==> src/rtl/q2_pkg.sv <==
// rtl/q2_pkg.sv - Shared state encoding, phase constants and sizing helpers for the Q2 sequencer
package q2_pkg;

    // Machine states; the low two bits of the architectural states are (s1,s0)
    typedef enum logic [2:0] {
        ST_FETCH = 3'b000,
        ST_DEREF = 3'b001,
        ST_LOAD  = 3'b010,
        ST_EXEC  = 3'b011,
        ST_ALU   = 3'b100
    } q2_state_e;

    // Each state or ALU bit is split into a setup phase and a write phase
    localparam logic PH_SETUP = 1'b0;
    localparam logic PH_WRITE = 1'b1;

    localparam int ALU_BITS_DEFAULT = 8;

    // Width of the ALU bit counter; never less than one bit
    function automatic int cnt_width(input int bits);
        return (bits > 1) ? $clog2(bits) : 1;
    endfunction

endpackage

==> src/rtl/q2_sequencer_if.sv <==
// rtl/q2_sequencer_if.sv - Decode feedback, front-panel controls and machine-state outputs of the sequencer
interface q2_sequencer_if;
    logic run;
    logic step;
    logic deref;
    logic o2;
    logic s2in;
    logic s0;
    logic ns0;
    logic s1;
    logic ns1;
    logic s2;
    logic s3;
    logic ws;
    logic halted;

    // Sequencer side: consumes decode/panel inputs, produces state encoding
    modport master (
        input  run, step, deref, o2, s2in,
        output s0, ns0, s1, ns1, s2, s3, ws, halted
    );

    // Decode / panel side
    modport slave (
        output run, step, deref, o2, s2in,
        input  s0, ns0, s1, ns1, s2, s3, ws, halted
    );
endinterface

==> src/rtl/q2_bit_counter.sv <==
// rtl/q2_bit_counter.sv - ALU bit counter with clear/enable and current/next last-bit flags
module q2_bit_counter
    import q2_pkg::*;
#(
    parameter int ALU_BITS = ALU_BITS_DEFAULT
) (
    input  logic clk,
    input  logic rst,
    input  logic clr,
    input  logic en,
    output logic last,
    output logic last_next
);
    localparam int CW = cnt_width(ALU_BITS);
    localparam logic [CW-1:0] LAST_BIT = CW'(ALU_BITS - 1);

    logic [CW-1:0] cnt_q;
    logic [CW-1:0] cnt_d;

    // Next count: clear wins, otherwise advance and wrap after the final bit
    always_comb begin
        cnt_d = cnt_q;
        if (clr) begin
            cnt_d = '0;
        end else if (en) begin
            cnt_d = (cnt_q == LAST_BIT) ? '0 : cnt_q + 1'b1;
        end
    end

    // Counter register
    always_ff @(posedge clk) begin
        if (rst) begin
            cnt_q <= '0;
        end else begin
            cnt_q <= cnt_d;
        end
    end

    // last_next lets the owner register s2/s3 in step with the state
    assign last      = (cnt_q == LAST_BIT);
    assign last_next = (cnt_d == LAST_BIT);

endmodule

==> src/rtl/q2_sequencer.sv <==
// rtl/q2_sequencer.sv - Q2 machine-state sequencer with two-phase timing and run/step halting
module q2_sequencer
    import q2_pkg::*;
#(
    parameter int ALU_BITS = ALU_BITS_DEFAULT
) (
    input  logic           clk,
    input  logic           rst,
    q2_sequencer_if.master bus
);
    q2_state_e state_q, state_d;
    logic      phase_q, phase_d;
    logic      halted_q, halted_d;
    logic      s0_q, s0_d, ns0_q, ns0_d;
    logic      s1_q, s1_d, ns1_q, ns1_d;
    logic      s2_q, s2_d, s3_q, s3_d;
    logic      ws_q, ws_d;

    logic cnt_clr;
    logic cnt_en;
    logic cnt_last;
    logic cnt_last_next;

    // Counter is held at zero outside ALU and steps at the end of each bit's write phase
    assign cnt_clr = (state_q != ST_ALU);
    assign cnt_en  = (state_q == ST_ALU) && (phase_q == PH_WRITE);

    q2_bit_counter #(
        .ALU_BITS (ALU_BITS)
    ) u_bit_counter (
        .clk       (clk),
        .rst       (rst),
        .clr       (cnt_clr),
        .en        (cnt_en),
        .last      (cnt_last),
        .last_next (cnt_last_next)
    );

    // Next state: park at FETCH setup while halted, else alternate phases and branch after write
    always_comb begin
        state_d  = state_q;
        phase_d  = phase_q;
        halted_d = halted_q;
        if (halted_q && (state_q == ST_FETCH) && (phase_q == PH_SETUP)) begin
            // Release takes one clock; the instruction then starts with a full setup phase
            if (bus.run || bus.step) begin
                halted_d = 1'b0;
            end
        end else if (phase_q == PH_SETUP) begin
            phase_d = PH_WRITE;
        end else begin
            phase_d = PH_SETUP;
            unique case (state_q)
                ST_FETCH: state_d = bus.deref ? ST_DEREF : (!bus.o2 ? ST_LOAD : ST_EXEC);
                ST_DEREF: state_d = !bus.o2 ? ST_LOAD : ST_EXEC;
                ST_LOAD:  state_d = ST_EXEC;
                ST_EXEC:  state_d = bus.s2in ? ST_ALU : ST_FETCH;
                ST_ALU:   state_d = cnt_last ? ST_FETCH : ST_ALU;
                default:  state_d = ST_FETCH;
            endcase
            // Instruction boundary: decide whether to park based on run only
            if (state_d == ST_FETCH) begin
                halted_d = !bus.run;
            end
        end
    end

    // Output decode from the next state so outputs and state change on the same edge
    always_comb begin
        s0_d  = (state_d == ST_DEREF) || (state_d == ST_EXEC);
        s1_d  = (state_d == ST_LOAD)  || (state_d == ST_EXEC);
        ns0_d = !s0_d;
        ns1_d = !s1_d;
        s2_d  = (state_d == ST_ALU) && !cnt_last_next;
        s3_d  = (state_d == ST_ALU) &&  cnt_last_next;
        ws_d  = phase_d;
    end

    // State, halt flag and registered outputs; reset samples run into halted
    always_ff @(posedge clk) begin
        if (rst) begin
            state_q  <= ST_FETCH;
            phase_q  <= PH_SETUP;
            halted_q <= !bus.run;
            s0_q     <= 1'b0;
            ns0_q    <= 1'b1;
            s1_q     <= 1'b0;
            ns1_q    <= 1'b1;
            s2_q     <= 1'b0;
            s3_q     <= 1'b0;
            ws_q     <= 1'b0;
        end else begin
            state_q  <= state_d;
            phase_q  <= phase_d;
            halted_q <= halted_d;
            s0_q     <= s0_d;
            ns0_q    <= ns0_d;
            s1_q     <= s1_d;
            ns1_q    <= ns1_d;
            s2_q     <= s2_d;
            s3_q     <= s3_d;
            ws_q     <= ws_d;
        end
    end

    assign bus.s0     = s0_q;
    assign bus.ns0    = ns0_q;
    assign bus.s1     = s1_q;
    assign bus.ns1    = ns1_q;
    assign bus.s2     = s2_q;
    assign bus.s3     = s3_q;
    assign bus.ws     = ws_q;
    assign bus.halted = halted_q;

endmodule

==> src/flat_wrapper.sv <==
// flat-port wrapper written by rule: the top's interface ports become plain ports
module q2_sequencer_flat import q2_pkg::*;
#(
    parameter int ALU_BITS = ALU_BITS_DEFAULT
)
  (clk, rst, bus_run, bus_step, bus_deref, bus_o2, bus_s2in, bus_s0, bus_ns0, bus_s1, bus_ns1, bus_s2, bus_s3, bus_ws, bus_halted);
  q2_sequencer_if bus_i ();
  input  logic clk;
  input  logic rst;
  input wire logic [$bits(bus_i.run)-1:0] bus_run;
  input wire logic [$bits(bus_i.step)-1:0] bus_step;
  input wire logic [$bits(bus_i.deref)-1:0] bus_deref;
  input wire logic [$bits(bus_i.o2)-1:0] bus_o2;
  input wire logic [$bits(bus_i.s2in)-1:0] bus_s2in;
  output wire logic [$bits(bus_i.s0)-1:0] bus_s0;
  output wire logic [$bits(bus_i.ns0)-1:0] bus_ns0;
  output wire logic [$bits(bus_i.s1)-1:0] bus_s1;
  output wire logic [$bits(bus_i.ns1)-1:0] bus_ns1;
  output wire logic [$bits(bus_i.s2)-1:0] bus_s2;
  output wire logic [$bits(bus_i.s3)-1:0] bus_s3;
  output wire logic [$bits(bus_i.ws)-1:0] bus_ws;
  output wire logic [$bits(bus_i.halted)-1:0] bus_halted;
  assign bus_i.run = bus_run;
  assign bus_i.step = bus_step;
  assign bus_i.deref = bus_deref;
  assign bus_i.o2 = bus_o2;
  assign bus_i.s2in = bus_s2in;
  assign bus_s0 = bus_i.s0;
  assign bus_ns0 = bus_i.ns0;
  assign bus_s1 = bus_i.s1;
  assign bus_ns1 = bus_i.ns1;
  assign bus_s2 = bus_i.s2;
  assign bus_s3 = bus_i.s3;
  assign bus_ws = bus_i.ws;
  assign bus_halted = bus_i.halted;
  q2_sequencer #(.ALU_BITS(ALU_BITS)) u_core (.clk(clk), .rst(rst), .bus(bus_i));
endmodule
==> config.mk <==
export PLATFORM = asap7
export DESIGN_NAME = q2_sequencer_flat
export DESIGN_NICKNAME = d
export VERILOG_FILES = /design/src/rtl/q2_pkg.sv /design/src/rtl/q2_sequencer_if.sv /design/src/rtl/q2_bit_counter.sv /design/src/rtl/q2_sequencer.sv /design/src/flat_wrapper.sv
export SDC_FILE = /design/constraint.sdc
export NUM_CORES = 1
export LEC_CHECK = 0
export BUFFER_PORTS_ARGS = -buffer_cell BUFx4_ASAP7_75t_R
export CAP_MARGIN = 20
export CORE_MARGIN = 1
export CORE_UTILIZATION = 25
export CORNER = BC
export DETAILED_ROUTE_END_ITERATION = 8
export HOLD_SLACK_MARGIN = 15.0
export SKIP_CTS_REPAIR_TIMING = 1
export SLEW_MARGIN = 5
export SYNTH_ARGS = -nofsm -noshare
export SYNTH_HDL_FRONTEND = slang
export SYNTH_SLANG_ARGS = --single-unit
==> constraint.sdc <==
# times in ps, capacitances in fF
create_clock -name clk -period 310 [get_ports clk]
set_input_delay 15.5 -clock clk [delete_from_list [all_inputs] [get_ports clk]]
set_output_delay 15.5 -clock clk [all_outputs]
set_load 10 [all_outputs]
==> impl_metrics.csv, run 1 <==
group,metric,value,unit
outcome,status,"completed",
clock_network,cts_tree,"built",
final_layout,final_core_util,0.350,
clock_network,ctsHtreeMaxLevel,1,
sta,slew_headroom,0.770,
pwr,power.leakage,7.28,nW
placement,placed_area,12.1,sq um
synth,syn_avg_cell_area,0.139,sq um
synth,synth_top_area_share,0.425,
sta,setup_slack,143,ps
sta,skew,1.89,ps
pwr,combPwrFrac,0.261,
sta,hold_viol_final,0,
clock_network,clock_path_buffers,2,
critical_path,endpoint_kind,"flop",
sta,layout_min_cycle_time,167,ps
synth,synthCells,69,
synth,synth_area_leaders,"DFFHQNx1 42%, NOR2x1 5.5%, AND3x1 4.6%",
route,drt_wl_total,143,um
final_layout,area_delta_synth_final,33.1,%
pwr,powerDensity,13000,mW/mm^2
pwr,power,166,uW
floorplan,die-height,8.20,um
clock_network,clock-sinks,14,
floorplan,core_area,36.6,sq um
global_route,grt_pass1_vias,602,
pwr,p_clk_frac,0.259,
placement,portBuffers,14,
synth,ys_seq_area_frac,0.425,
critical_path,cp_max_fo,11,
floorplan,fp.dieW,8.20,um
critical_path,critical_path_class,"flop to flop",
sta,worst_pin_slew,73.5,ps
final_layout,num_antenna_cells,0,
floorplan,io_pins,15,
global_route,grt_overflow_total,0,
route,drc,0,
final_layout,layout-drive-gt1-share,0.444,
global_route,grt_pass1_wl,250,um
floorplan,dieArea,67.2,sq um
global_route,grt_start_max_net_pins,12,
sta,finalCritPeriodShare,0.538,
pwr,switching_share,0.312,
route,wl_per_cell,1.07,um
sta,finalSetupTns,0,ps
job,max_cap_viol_count,0,
route,dr.pass1.iters,2,
clock_network,cts_buffers,3,
route,viasPerCell,4.69,
clock_network,cts-root-buf,"BUFx2",
pwr,switchingPower,51.8,uW
pwr,power_frac_seq,0.480,
placement,post-place-ws,141,ps
critical_path,worst_setup_path_start_kind,"flop",
synth,ys_ff_latch,14,
synth,synth_cell_types,28,
pwr,p_int,114,uW
clock_network,path_clk_slew,19,ps
critical_path,critPathRequiredTime,334,ps
clock_network,clock_latency,31,ps
final_layout,nNetsFinal,98,
synth,ys.warnings.count,1,
floorplan,rows,22,
global_route,gr-usage-all-layers,0.0291,
route,detail-route-antenna-nets,0,
sta,finalMaxSlewViolations,0,
final_layout,fin_area,12.8,sq um
floorplan,start_util,0.263,
sta,setup_viol,0,
critical_path,critPathArrivalTime,190,ps
synth,netlist_area,9.61,sq um
synth,synthesis.nets,76,
sta,rsz0062_at_grt,"no",
placement,hpwl,114,um
hold_path,hold_path.class,"input port to flop",
synth,synth_area_leader_cell,"DFFHQNx1",
pwr,ir_worst_vdd,2.73,mV
route,vias,629,
sta,clock.fmax,5.99,GHz
route,dr.first_iter.drc_count,29,
placement,place_congestion,0.457,
cells in the mapped netlist:
| cell | number |
|---|---|
| NAND2x1 | 2 |
| AND2x4 | 1 |
| AOI21x1 | 1 |
| OR4x1 | 1 |
| AOI211x1 | 1 |
| OR3x2 | 2 |
| NOR2x1 | 6 |
| AO21x1 | 5 |
| OR3x4 | 1 |
| AND5x2 | 1 |
| XOR2x2 | 2 |
| AND2x2 | 3 |
| OR2x2 | 1 |
| AO21x2 | 1 |
| OA211x2 | 1 |
| OAI21x1 | 2 |
| AND3x1 | 5 |
| INVx2 | 2 |
| AND4x1 | 1 |
| OA21x2 | 1 |
| OR3x1 | 1 |
| BUFx6f | 1 |
| NOR3x1 | 2 |
| OA31x2 | 1 |
| AO22x1 | 1 |
| INVx1 | 8 |
| BUFx3 | 1 |
| DFFHQNx1 | 14 |
cells by family after synthesis:
logic type,count (synthesis),share of synthesized area
AND/OR/NAND/NOR,27,0.299
AO/OA/AOI/OAI,14,0.170
flip-flops,14,0.425
buffers and inverters,12,0.0728
XOR/XNOR,2,0.0334
metal layers:
metal,GRT usage,up-vias,routed length (um)
M7,0,-,0
M5,0.0206,0,10
M6,0,0,0
M3,0.0481,20,61
M2,0.0672,328,64
M1,-,272,-
M4,0.00921,9,8
placed cells by master (no fill, tap or decap), drive strengths merged:
master,synthesis,final
AOI211,1,1
BUF,2,23
NAND2,2,2
OA31,1,1
NOR2,6,6
AO21,6,6
AND5,1,1
AND2,4,4
AO22,1,1
OA211,1,1
OR3,4,4
OA21,1,1
AND4,1,1
XOR2,2,2
NOR3,2,2
INV,10,10
OR2,1,1
OAI21,2,2
OR4,1,1
DFFHQN,14,14
AOI21,1,1
AND3,5,5
worst paths after layout:
path                                     from                     endpoint  slack (ps)  depth (start not counted)
setup reg to reg  u_core.phase_q$_SDFFE_PP0N_     u_core.bus.s2$_SDFF_PP0_         143                          4
hold reg to reg   u_core.bus.halted$_DFFE_PP_  u_core.phase_q$_SDFFE_PP0N_          51                          1
hold / removal                            rst    u_core.bus.ns0$_SDFF_PP1_          24                          3
setup / recovery  u_core.phase_q$_SDFFE_PP0N_     u_core.bus.s2$_SDFF_PP0_         143                          4
sequential cells by signal (all words and copies together), names as in the netlist:
register / cells
u_core.phase_q: 1
u_core.bus.ns1: 1
u_core.bus.s3: 1
u_core.bus.s2: 1
u_core.u_bit_counter.cnt_q: 3
u_core.bus.ns0: 1
u_core.bus.halted: 1
u_core.bus.s1: 1
u_core.bus.s0: 1
u_core.state_q: 3
stage by stage:
step,cells,hold slack (ps)
finish,134,23.7
global route,134,24.0
CTS,129,-7.57
detailed placement,125,28.0
global placement,125,28.1
floorplan,69,11.5
final cells by class:
| class | count | area, sq um |
|---|---|---|
| Multi-Input combinational cell | 43 | 4.83 |
| Timing Repair Buffer | 19 | 1.79 |
| Fill cell | 164 | 23.8 |
| Clock buffer | 4 | 0.335 |
| Inverter | 10 | 0.467 |
| Sequential cell | 14 | 4.08 |
| Tap cell | 44 | 1.28 |
power groups by stage:
stage | Clock, mW | Combinational (mW) | Sequential (mW)
CTS | 0.0439 | 0.0420 | 0.0798
finish | 0.0430 | 0.0433 | 0.0797
detailed placement | 0 | 0.0418 | 0.0824
global placement | 0 | 0.0419 | 0.0823
floorplan | 0 | 0.0348 | 0.0802
global route | 0.0457 | 0.0451 | 0.0800
critical path, cell delays in order, from the launching register on:
cell and delay (ps):
DFFHQNx1 68, XOR2x2 36, AND3x1 15, NAND2x1 9
AND5x2 29
No activity file was read; power rests on OpenSTA's default activity.
==> run 2: changes to the inputs <==
clock period = 150 ps   (was 310 ps; I/O delays follow)
==> run 2 against run 1 <==
Against the previous run: utilization grew 3.5 points; fmax grew 12%; count of clock-buffer cells in the layout is the same; the run now ends with negative hold slack unresolved; critical path depth grew 1; register-to-register slack lost 140 ps; via count grew 9.5%; die area is the same; worst hold slack lost 30 ps; global-route usage grew 0.26 points; sequential power grew 100%; clock power grew 110%; power grew 120%.
==> impl_metrics.csv, run 2 (synthesis gave the netlist of run 1 again) <==
group,metric,value,unit
outcome,status,"finished, violations left",
outcome,violations,"negative hold slack",
sta,skew,2.33,ps
final_layout,final_core_util,0.384,
pwr,switchingPower,112,uW
floorplan,die-height,8.20,um
clock_network,path_clk_slew,19,ps
hold_path,hold_path.class,"input port to flop",
route,vias,689,
floorplan,fp.dieW,8.20,um
hold_path,min_path_cells,2,
global_route,gr-usage-all-layers,0.0317,
critical_path,cpMaxStageDelayCell,"DFFHQNx2",
critical_path,worstPathCellList,"AND2x4, AO21x1, AO21x2, BUFx3, NOR3x1",
final_layout,nNetsFinal,111,
sta,rsz0062_at_grt,"yes",
critical_path,critPathRequiredTime,172,ps
global_route,grt_overflow_total,0,
floorplan,rows,22,
clock_network,cts_tree,"built",
critical_path,path_buf_inv,1,
route,drt_wl_total,160,um
sta,finalMaxSlewViolations,0,
sta,hold_viol_final,4,
final_layout,fin_cells,147,
pwr,p_clk_frac,0.245,
critical_path,worst_setup_path_start_kind,"flop",
clock_network,clock-sinks,14,
pwr,combPwrFrac,0.312,
pwr,power,363,uW
route,viasPerCell,4.69,
global_route,grt_pass1_vias,680,
sta,setup_viol,0,
final_layout,final_cell_mix,"14 x BUFx4, 14 x BUFx3, 12 x DFFHQNx1",
sta,worst_pin_slew,40.5,ps
floorplan,start_util,0.263,
critical_path,crit_family,"flip-flops",
final_layout,largestRegisters,"u_core.state_q: 3 flops, u_core.u_bit_counter.cnt_q: 3 flops",
pwr,powerDensity,25800,mW/mm^2
route,wl_per_cell,1.09,um
pwr,power_frac_seq,0.443,
placement,portBuffers,14,
route,drc,0,
placement,placed_area,13.2,sq um
critical_path,critPathMaxStageDelay,53,ps
clock_network,cts_buffers,3,
final_layout,num_antenna_cells,0,
final_layout,layout-drive-gt1-share,0.534,
critical_path,cp_max_fo,6,
sta,fin_hold_ws,-6.78,ps
final_layout,area_delta_synth_final,46.3,%
sta,slew_headroom,0.873,
clock_network,ctsHtreeMaxLevel,1,
critical_path,cp_num_cells,5,
final_layout,regArea,4.11,sq um
pwr,ir_worst_vdd,5.24,mV
critical_path,ff2ff_path_depth,5,
placement,place_inst,137,
pwr,switching_share,0.308,
pwr,power.leakage,9.14,nW
pwr,p_int,251,uW
sta,clock.fmax,6.73,GHz
final_layout,fin_area,14.1,sq um
clock_network,clock_path_buffers,2,
clock_network,clock_latency,31,ps
sta,finalCritPeriodShare,0.990,
placement,place_congestion,0.468,
job,max_cap_viol_count,0,
critical_path,critical_path_class,"flop to flop",
sta,layout_min_cycle_time,149,ps
floorplan,core_area,36.6,sq um
route,dr.first_iter.drc_count,39,
global_route,grt_start_max_net_pins,12,
route,detail-route-antenna-nets,0,
placement,hpwl,132,um
floorplan,io_pins,15,
clock_network,cts-root-buf,"BUFx2",
global_route,grt_pass1_wl,265,um
final_layout,multiInputGateArea,4.83,sq um
route,dr.pass1.iters,3,
floorplan,dieArea,67.2,sq um
critical_path,endpoint_kind,"flop",
critical_path,critPathArrivalTime,170,ps
final_layout,fillers,177,
run 2: changes by cell type in the layout (fill, tap and decap cells not counted), sizes merged:
cell / change
BUF: +13
run 2: power groups by stage:
stage / Sequential, mW / Clock (mW) / Combinational [mW]
finish: 0.161 / 0.0891 / 0.113
global route: 0.161 / 0.0953 / 0.117
CTS: 0.161 / 0.0905 / 0.107
detailed placement: 0.166 / 0 / 0.106
global placement: 0.166 / 0 / 0.106
floorplan: 0.166 / 0 / 0.0723
run 2: worst register-to-register path, delay by kind of cell (launching register included):
| kind | cells | stage delay (ps) |
|---|---|---|
| compound gates | 2 | 39 |
| buf+inv | 1 | 17 |
| flops | 1 | 53 |
| simple gates | 2 | 30 |
run 2: path summary, 6_finish.rpt:
kind	startpoint	end	slack, ps
max	u_core.state_q[1]$_SDFF_PP0_	u_core.bus.s0$_SDFF_PP0_	1
min	rst	u_core.bus.s0$_SDFF_PP0_	-7
max reg2reg	u_core.state_q[1]$_SDFF_PP0_	u_core.bus.s0$_SDFF_PP0_	1
min reg2reg	u_core.bus.halted$_DFFE_PP_	u_core.bus.halted$_DFFE_PP_	46
run 2: metrics by stage:
stage,hold slack [ps],setup slack (ps),TNS [ps]
finish,-6.78,1.47,0
global route,-7.87,-2.03,-2.69
CTS,-16.0,-2.52,-2.52
detailed placement,20.3,-1.89,-5.04
global placement,20.0,-0.935,-0.935
floorplan,3.47,0.278,0
run 2: layout make-up:
cell class,instances,area share
Multi-Input combinational cell,43,0.343
Sequential cell,14,0.293
Timing Repair Buffer,32,0.215
Tap cell,44,0.0913
Inverter,10,0.0342
Clock buffer,4,0.0239
run 2: metal layers:
layer	vias up	GRT usage	wire length, um	share of wire
M1	298	-	-	-
M2	345	0.0586	59	0.37
M3	37	0.0648	78	0.49
M4	9	0.0209	16	0.10
M5	0	0.0110	5	0.031
M6	0	0	0	0
M7	-	0	0	0
